<file path="src/rtl/mul_pipe_mac.sv">
// Pipelined signed/unsigned multiplier with running accumulator and valid/ready backpressure.
// Define MUL_PIPE_MAC_SAT_EN to clamp signed accumulate overflow and report it on out_sat.
module mul_pipe_mac #(
  parameter int A_BITLEN   = 17,
  parameter int B_BITLEN   = 17,
  parameter int STAGES     = 3,
  parameter int ACC_BITLEN = 48
) (
  input  logic                  clk,
  input  logic                  reset,
  input  logic                  in_valid,
  output logic                  in_ready,
  input  logic [A_BITLEN-1:0]   in_a,
  input  logic [B_BITLEN-1:0]   in_b,
  input  logic                  in_signed,
  input  logic                  in_acc,
  output logic                  out_valid,
  input  logic                  out_ready,
  output logic [ACC_BITLEN-1:0] out_p,
  output logic                  out_sat
);

  localparam int PW  = A_BITLEN + B_BITLEN;
  localparam int MID = STAGES - 2;

  generate
    if (ACC_BITLEN < PW) begin : g_acc_width_check
      $error("mul_pipe_mac: ACC_BITLEN must be >= A_BITLEN + B_BITLEN");
    end
    if (STAGES < 2 || STAGES > 8) begin : g_stages_check
      $error("mul_pipe_mac: STAGES must be in 2..8");
    end
  endgenerate

  function automatic logic signed [PW-1:0] ext_a(input logic [A_BITLEN-1:0] v, input logic sgn);
    return {{B_BITLEN{sgn & v[A_BITLEN-1]}}, v};
  endfunction

  function automatic logic signed [PW-1:0] ext_b(input logic [B_BITLEN-1:0] v, input logic sgn);
    return {{A_BITLEN{sgn & v[B_BITLEN-1]}}, v};
  endfunction

  function automatic logic signed [ACC_BITLEN-1:0] ext_acc(input logic signed [PW-1:0] p, input logic sgn);
    logic signed [ACC_BITLEN-1:0] r;
    r = {ACC_BITLEN{sgn & p[PW-1]}};
    r[PW-1:0] = p;
    return r;
  endfunction

`ifdef MUL_PIPE_MAC_SAT_EN
  // Returns {overflow, value}; overflow only possible when both addends share a sign.
  function automatic logic [ACC_BITLEN:0] sat_add(input logic signed [ACC_BITLEN-1:0] a,
                                                  input logic signed [ACC_BITLEN-1:0] x,
                                                  input logic en);
    logic signed [ACC_BITLEN-1:0] s;
    logic ovf;
    s   = a + x;
    ovf = en && (a[ACC_BITLEN-1] == x[ACC_BITLEN-1]) && (s[ACC_BITLEN-1] != a[ACC_BITLEN-1]);
    if (ovf) s = {a[ACC_BITLEN-1], {(ACC_BITLEN-1){~a[ACC_BITLEN-1]}}};
    return {ovf, s};
  endfunction
`endif

  logic stall;
  logic advance;

  assign stall    = out_valid && !out_ready;
  assign advance  = !stall;
  assign in_ready = !stall;

  // ---- stage 1: operand registers ----
  logic [A_BITLEN-1:0] a_p0;
  logic [B_BITLEN-1:0] b_p0;
  logic                sgn_p0;
  logic                accm_p0;
  logic                vld_p0;

  always_ff @(posedge clk) begin
    if (reset) vld_p0 <= 1'b0;
    else if (advance) vld_p0 <= in_valid;
  end

  always_ff @(posedge clk) begin
    if (advance) begin
      a_p0    <= in_a;
      b_p0    <= in_b;
      sgn_p0  <= in_signed;
      accm_p0 <= in_acc;
    end
  end

  logic signed [PW-1:0] prod_c;
  assign prod_c = ext_a(a_p0, sgn_p0) * ext_b(b_p0, sgn_p0);

  // ---- stages 2..STAGES-1: product delay line ----
  logic signed [PW-1:0] fin_prod;
  logic                 fin_sgn;
  logic                 fin_accm;
  logic                 fin_vld;

  generate
    if (MID == 0) begin : g_direct
      assign fin_prod = prod_c;
      assign fin_sgn  = sgn_p0;
      assign fin_accm = accm_p0;
      assign fin_vld  = vld_p0;
    end else begin : g_mid
      logic signed [PW-1:0] prod_pm [MID];
      logic                 sgn_pm  [MID];
      logic                 accm_pm [MID];
      logic                 vld_pm  [MID];

      always_ff @(posedge clk) begin
        if (reset) begin
          for (int i = 0; i < MID; i++) vld_pm[i] <= 1'b0;
        end else if (advance) begin
          vld_pm[0] <= vld_p0;
          for (int i = 1; i < MID; i++) vld_pm[i] <= vld_pm[i-1];
        end
      end

      always_ff @(posedge clk) begin
        if (advance) begin
          prod_pm[0] <= prod_c;
          sgn_pm[0]  <= sgn_p0;
          accm_pm[0] <= accm_p0;
          for (int i = 1; i < MID; i++) begin
            prod_pm[i] <= prod_pm[i-1];
            sgn_pm[i]  <= sgn_pm[i-1];
            accm_pm[i] <= accm_pm[i-1];
          end
        end
      end

      assign fin_prod = prod_pm[MID-1];
      assign fin_sgn  = sgn_pm[MID-1];
      assign fin_accm = accm_pm[MID-1];
      assign fin_vld  = vld_pm[MID-1];
    end
  endgenerate

  // ---- final stage: accumulate and output register ----
  logic signed [ACC_BITLEN-1:0] acc_r;
  logic signed [ACC_BITLEN-1:0] addend_c;
  logic signed [ACC_BITLEN-1:0] base_c;
  logic signed [ACC_BITLEN-1:0] res_c;
  logic                         sat_c;

  assign addend_c = ext_acc(fin_prod, fin_sgn);
  assign base_c   = fin_accm ? acc_r : '0;

`ifdef MUL_PIPE_MAC_SAT_EN
  logic [ACC_BITLEN:0] sum_c;
  assign sum_c = sat_add(base_c, addend_c, fin_accm & fin_sgn);
  assign res_c = sum_c[ACC_BITLEN-1:0];
  assign sat_c = sum_c[ACC_BITLEN];
`else
  assign res_c = base_c + addend_c;
  assign sat_c = 1'b0;
`endif

  always_ff @(posedge clk) begin
    if (reset) begin
      out_valid <= 1'b0;
      out_p     <= '0;
      out_sat   <= 1'b0;
      acc_r     <= '0;
    end else if (advance) begin
      out_valid <= fin_vld;
      if (fin_vld) begin
        out_p   <= res_c;
        out_sat <= sat_c;
        acc_r   <= res_c;
      end
    end
  end

endmodule

</file>
<file path="config.mk">
export PLATFORM = asap7
export DESIGN_NAME = mul_pipe_mac
export DESIGN_NICKNAME = d
export VERILOG_FILES = /design/src/rtl/mul_pipe_mac.sv
export SDC_FILE = /design/constraint.sdc
export NUM_CORES = 1
export LEC_CHECK = 0
export BUFFER_PORTS_ARGS = -buffer_cell BUFx2_ASAP7_75t_R
export CORE_UTILIZATION = 40
export CORNER = BC
export DETAILED_ROUTE_END_ITERATION = 10
export SLEW_MARGIN = 40
export SYNTH_ARGS = -nofsm -noshare
export SYNTH_HDL_FRONTEND = slang
export SYNTH_SLANG_ARGS = --single-unit
</file>
<file path="constraint.sdc">
# times in ps, capacitances in fF
create_clock -name clk -period 1810 [get_ports clk]
set_input_delay 271.5 -clock clk [delete_from_list [all_inputs] [get_ports clk]]
set_output_delay 271.5 -clock clk [all_outputs]
set_load 10 [all_outputs]
</file>
==> flow_metrics.env, run 1 <==
export IMPL_result_of_the_run="finished clean"
export IMPL_grt_use_total_pct=8.754
export IMPL_critical_path_required_ps=1865
export IMPL_first_pass_iters=4
export IMPL_nets_finish=2977
export IMPL_leading_cell_types_in_the_layout_fill_and_taps_excluded="INVx1_ASAP7_75t_R, NOR2x1_ASAP7_75t_R, FAx1_ASAP7_75t_R"
export IMPL_endpoint_kind="flop"
export IMPL_holdPathEnd="g_mid.prod_pm[0][0]"
export IMPL_ys_warnings_count=1
export IMPL_clock_sinks=123
export IMPL_first_global_vias=19764
export IMPL_rrSetupSlack_ps=917
export IMPL_synthesis_nets=3038
export IMPL_design_die_area_um2=870.8
export IMPL_core_area_um2=748.1
export IMPL_wirelength_m2_um=2526
export IMPL_dpl_cell_area_um2=304.9
export IMPL_clk_latency_ps=64
export IMPL_cp_slowest_stage_delay_ps=105
export IMPL_cts_made_buffers=17
export IMPL_rr_endpoint="g_mid.prod_pm[0][31]"
export IMPL_worst_setup_path_type="reg2reg"
export IMPL_timing_fmax_mhz=1120
export IMPL_crit_arrival_ps=948
export IMPL_largest_family_of_logic_cells_by_synthesized_area="simple AND/OR/NAND/NOR gates"
export IMPL_gp_congestion=0.5738
export IMPL_drtAntennaViolNets=0
export IMPL_synth_area_um2=302.7
export IMPL_wirelength_um=6158
export IMPL_yosysTopAreaCellShare_pct=17.94
export IMPL_min_path_cells=1
export IMPL_timing_critical_path_cells="NOR2x1 -> FAx1 -> INVx1 -> XNOR2x2 -> AND3x1 -> NOR2x1 -> FAx1 -> INVx1 -> FAx1 -> MAJx2 -> OR5x1 -> AOI211x1 -> OA33x2 -> OA31x2 -> AOI221x1 -> OR3x1 -> MAJx2 -> OA21x2 -> OR3x1 -> OA211x2 -> OR3x1 -> OA211x2 -> XNOR2x1 -> OA21x2"
export IMPL_globalRouteOverflowTotal=0
export IMPL_clock_tree_buffer_depth=2
export IMPL_initial_core_util_pct=40.47
export IMPL_worstRegToRegCells=24
export IMPL_synth_cells=2732
export IMPL_post_cts_resized=0
export IMPL_die_y_um=29.51
export IMPL_path_buf_inv=2
export IMPL_pin_count_of_the_biggest_net_entering_global_routing=99
export IMPL_layout_cells_most_common="INVx1_ASAP7_75t_R"
export IMPL_dp_final_hpwl_um=4824
export IMPL_crit_path_start_kind="flop"
export IMPL_filler_cell_count=3791
export IMPL_clk_root_buffer_cell="BUFx8_ASAP7_75t_R"
export IMPL_boundaryPins=91
export IMPL_antenna_cells_inserted=0
export IMPL_hold_viol=0
export IMPL_drt_vias_per_instance=7.114
export IMPL_ys_ff_latch=123
export IMPL_layout_drive_gt1_share_pct=31.04
export IMPL_post_synth_xor_area_fraction_pct=13.58
export IMPL_num_rows=101
export IMPL_adder_and_majority_cell_fraction_of_the_synthesized_area_pct=21.58
export IMPL_timing_max_slew_rel_slack_pct=25.33
export IMPL_fin_skew_ps=7.629
export IMPL_seq_area_frac_synth_pct=11.85
export IMPL_drc=0
export IMPL_setup_tns_ps=0
export IMPL_tritoncts="done"
export IMPL_areaGrowthSynthToFinish_pct=3.501
export IMPL_fin_crit_sh_pct=49.34
export IMPL_cts_setup_buffers=0
export IMPL_cp_depth=24
export IMPL_slew_violations=0
export IMPL_detailedRoute_firstIterationViolations=465
export IMPL_synth_distinct_cells=41
export IMPL_synth_area_top_cells="FAx1_ASAP7_75t_R, DFFHQNx1_ASAP7_75t_R, NOR2x1_ASAP7_75t_R"
export IMPL_yosys_area_share_simple_pct=25.23
export IMPL_rr_startpoint="a_p0[4]"
export IMPL_worst_hold_path_type="reg2reg"
export IMPL_critPathSlowestCell="FAx1_ASAP7_75t_R"
export IMPL_final_design_area_no_fill_um2=313.3
export IMPL_m4WireLength_um=509
export IMPL_timing_final_setup_violations=0
export IMPL_worstMarginPinSlew_ps=239.0
export IMPL_finalCoreUtilization_pct=41.88
export IMPL_holdBufCountCts=0
export IMPL_die_width_um=29.51
export IMPL_critical_path_peak_fanout=20
export IMPL_async_flop_share_pct=0
export IMPL_worst_hold_startpoint="g_mid.prod_pm[0][0]"
export IMPL_synthesis_area_per_instance_um2=0.1108
export IMPL_clkTransAtPathRegs_ps=11
export IMPL_port_buffers=89
export IMPL_synth_compound_area_share_pct=15.54
export IMPL_max_cap_violations=0
export IMPL_cts_htree_levels=4
export IMPL_cpLargestDelayFamily="adder cells"
export IMPL_route_m3_wl_um=3060
export IMPL_first_pass_grt_wire_length_um=9939
export IMPL_synth_main_ff_cell="DFFHQNx1_ASAP7_75t_R"
export IMPL_vias=20893
export IMPL_synth_largest_area_cell="FAx1_ASAP7_75t_R"
export IMPL_drt_wirelength_per_cell_um=2.097
export IMPL_period_needed_ps=893.1
export IMPL_placed_cells_incl_taps=2899
export IMPL_final_cells=2937
export IMPL_rsz_0062_raised_after_global_routing="false"
kinds of logic after synthesis:
| family | Yosys count |
|---|---|
| AND/OR/NAND/NOR | 858 |
| buffers and inverters | 718 |
| AO/OA/AOI/OAI | 426 |
| adder cells (fa/ha/maj) | 350 |
| XOR/XNOR | 256 |
| flip-flops | 123 |
| other | 1 |
metal layers:
metal	global-route usage, %	up-vias	share of wire [%]
M7	0	-	0
M6	0	0	0
M5	1.165	0	0.99
M4	1.980	57	8.3
M3	17.61	1071	50
M2	21.80	12021	41
M1	-	7744	-
synth_stat cells (all sizes together) (6+ instances only):
library cell,count
INV,530
OAI22,10
OR4,20
OA211,26
AOI22,30
AND4,17
NAND2,87
BUF,188
FA,266
AO32,14
OA21,77
OR3,85
OR5,8
AOI21,18
OA22,20
AND2,113
OAI21,42
AO21,160
MAJ,84
OR2,106
XOR2,101
NOR2,379
AND3,33
XNOR2,155
AO221,6
DFFHQN,123
state kept, by name, summed over array words and instances (netlist names):
register,count
out_p,48
g_mid.prod_pm,34
a_p0,17
b_p0,17
accm_p0,1
g_mid.accm_pm,1
g_mid.sgn_pm,1
g_mid.vld_pm,1
out_valid,1
sgn_p0,1
vld_p0,1
how the worst max path moves through the flow:
stage	start	to	slack, ps
2_1_floorplan	a_p0[2]	g_mid.prod_pm[0][31]	1057
3_3_place_gp	a_p0[2]	g_mid.prod_pm[0][31]	927
3_5_place_dp	a_p0[2]	g_mid.prod_pm[0][31]	910
4_1_cts	a_p0[2]	g_mid.prod_pm[0][31]	906
5_1_grt	a_p0[4]	g_mid.prod_pm[0][31]	888
6_report	a_p0[4]	g_mid.prod_pm[0][31]	917
cell type report:
cell class | instances | area, µm² | area share, %
clock buffer | 19 | 5.657 | 1.805
clock inverter | 13 | 1.939 | 0.6189
inverter | 530 | 23.21 | 7.408
multi-input combinational | 1890 | 229.9 | 73.38
sequential | 123 | 35.90 | 11.46
tap | 253 | 7.377 | 2.355
tie | 1 | 0.04374 | 0.01396
timing repair buffer | 108 | 9.287 | 2.964
stage by stage:
step                setup slack [ps]  hold slack (ps)
floorplan                       1057            41.66
CTS                            906.3            44.89
global placement               926.7            43.44
finish                         916.9            44.93
global route                   887.7            46.28
detailed placement             909.8            44.50
Power of run 1 is not shown: default switching activity piles up to over one toggle a cycle in this logic, so the estimate is an artifact.
==> inputs of run 2 (changes only) <==
Clock period 1810 ps to 900 ps, I/O delays scaled along.
==> run 2 against run 1 <==
Effect of this change:
- utilization rose by 0.30 points
- global-route usage rose by 0.14 points
- first-iteration DRC count rose by 4.9%
- critical path type unchanged
- critical endpoint unchanged
==> flow_metrics.env, run 2 (same netlist as run 1, synthesis figures left out) <==
export IMPL_clkTransAtPathRegs_ps=11
export IMPL_worst_setup_path_type="reg2reg"
export IMPL_core_area_um2=748.1
export IMPL_cts_made_buffers=17
export IMPL_layout_cells_most_common="INVx1_ASAP7_75t_R"
export IMPL_layout_drive_gt1_share_pct=31.65
export IMPL_timing_fmax_mhz=1235
export IMPL_rr_endpoint="g_mid.prod_pm[0][31]"
export IMPL_period_needed_ps=809.8
export IMPL_max_cap_violations=0
export IMPL_holdBufCountCts=0
export IMPL_boundaryPins=91
export IMPL_hold_viol=0
export IMPL_worstMarginPinSlew_ps=194.7
export IMPL_worst_hold_path_type="reg2reg"
export IMPL_reg_largest_list="out_p (48), g_mid.prod_pm (34)"
export IMPL_clock_sinks=123
export IMPL_rr_startpoint="b_p0[5]"
export IMPL_setup_tns_ps=0
export IMPL_holdPathEnd="g_mid.vld_pm[0]"
export IMPL_die_y_um=29.51
export IMPL_dp_final_hpwl_um=4977
export IMPL_max_reg_flops=48
export IMPL_nets_finish=3001
export IMPL_die_width_um=29.51
export IMPL_first_global_vias=20157
export IMPL_critical_path_peak_fanout=12
export IMPL_design_die_area_um2=870.8
export IMPL_gp_congestion=0.5648
export IMPL_drc=0
export IMPL_slew_violations=0
export IMPL_globalRouteOverflowTotal=0
export IMPL_tritoncts="done"
export IMPL_leading_cell_types_in_the_layout_fill_and_taps_excluded="INVx1_ASAP7_75t_R, NOR2x1_ASAP7_75t_R, FAx1_ASAP7_75t_R"
export IMPL_drtAntennaViolNets=0
export IMPL_clk_latency_ps=66
export IMPL_areaGrowthSynthToFinish_pct=4.233
export IMPL_fin_crit_sh_pct=89.98
export IMPL_post_cts_resized=0
export IMPL_num_rows=101
export IMPL_fin_skew_ps=9.107
export IMPL_crit_path_start_kind="flop"
export IMPL_critical_path_required_ps=959
export IMPL_filler_cell_count=3847
export IMPL_worst_hold_startpoint="vld_p0"
export IMPL_clock_tree_buffer_depth=2
export IMPL_rrSetupSlack_ps=90
export IMPL_timing_final_setup_violations=0
export IMPL_pin_count_of_the_biggest_net_entering_global_routing=117
export IMPL_initial_core_util_pct=40.47
export IMPL_grt_use_total_pct=8.889
export IMPL_rsz_0062_raised_after_global_routing="false"
export IMPL_clk_root_buffer_cell="BUFx8_ASAP7_75t_R"
export IMPL_timing_max_slew_rel_slack_pct=39.14
export IMPL_vias=21075
export IMPL_antenna_cells_inserted=0
export IMPL_min_path_cells=2
export IMPL_worstRegToRegCells=24
export IMPL_crit_arrival_ps=869
export IMPL_port_buffers=89
export IMPL_cts_setup_buffers=0
export IMPL_wirelength_um=6229
export IMPL_first_pass_grt_wire_length_um=10110
export IMPL_detailedRoute_firstIterationViolations=488
export IMPL_first_pass_iters=4
export IMPL_registers_top_by_ff_count="out_p"
export IMPL_drt_wirelength_per_cell_um=2.104
export IMPL_endpoint_kind="flop"
export IMPL_result_of_the_run="finished clean"
export IMPL_drt_vias_per_instance=7.118
export IMPL_cts_htree_levels=4
-- run 2: changes by cell type in the layout (fill, tap and decap cells not counted), sizes merged --
cell     previous run  this run
CKINVDC             3         1
BUF               127       155
INV               540       538
-- run 2: per-stage QoR --
step,instance area (µm²),instances,utilization (%),hold slack (ps),setup WS (ps)
global route,315.5,2961,42.18,47.22,58.99
CTS,314.6,2957,42.06,45.29,86.70
finish,315.5,2961,42.18,44.26,90.20
global placement,306.1,2922,40.92,43.58,103.0
floorplan,302.7,2732,-,41.66,147.0
detailed placement,306.9,2925,41.03,44.98,89.86
-- run 2: layer usage --
layer  GRT usage, %  up-vias  routed length, µm
M1                -     7792                  -
M7                0        -                  0
M3            18.19      979               3132
M5            1.317        2                 73
M2            21.87    12221               2544
M6                0        0                  0
M4            1.745       81                477
-- run 2: layout make-up --
class | instances | area (µm²) | area share, %
tie | 1 | 0.04374 | 0.01386
multi-input combinational | 1890 | 229.9 | 72.86
clock buffer | 23 | 6.590 | 2.089
timing repair buffer | 132 | 11.42 | 3.618
clock inverter | 9 | 1.094 | 0.3465
sequential | 123 | 35.90 | 11.38
inverter | 530 | 23.21 | 7.356
tap | 253 | 7.377 | 2.338
-- run 2: worst max-delay path: stages (launching register included) --
cell	delay [ps]
DFFHQNx1_ASAP7_75t_R	41
NOR2x1_ASAP7_75t_R	16
FAx1_ASAP7_75t_R	79
INVx1_ASAP7_75t_R	45
XNOR2x2_ASAP7_75t_R	35
AND3x1_ASAP7_75t_R	19
NOR2x1_ASAP7_75t_R	14
FAx1_ASAP7_75t_R	73
INVx1_ASAP7_75t_R	14
FAx1_ASAP7_75t_R	104
MAJx2_ASAP7_75t_R	42
OR5x1_ASAP7_75t_R	38
AOI22x1_ASAP7_75t_R	16
OA33x2_ASAP7_75t_R	26
OA31x2_ASAP7_75t_R	27
AOI221x1_ASAP7_75t_R	16
OR3x1_ASAP7_75t_R	27
MAJx2_ASAP7_75t_R	23
OA21x2_ASAP7_75t_R	17
OR3x1_ASAP7_75t_R	19
OA211x2_ASAP7_75t_R	27
OR3x1_ASAP7_75t_R	20
OA211x2_ASAP7_75t_R	29
XNOR2x1_ASAP7_75t_R	16
OA21x2_ASAP7_75t_R	17
-- run 2: worst max-delay path by stage --
stage / startpoint / endpoint / slack, ps / cells past startpoint
6_report: b_p0[5] / g_mid.prod_pm[0][31] / 90 / 24
5_1_grt: b_p0[5] / g_mid.prod_pm[0][31] / 59 / 24
4_1_cts: b_p0[5] / g_mid.prod_pm[0][31] / 87 / 24
3_5_place_dp: b_p0[5] / g_mid.prod_pm[0][31] / 90 / 24
3_3_place_gp: b_p0[5] / g_mid.prod_pm[0][31] / 103 / 24
2_1_floorplan: a_p0[2] / g_mid.prod_pm[0][31] / 147 / 26
Power of run 2 is left out for the same reason.
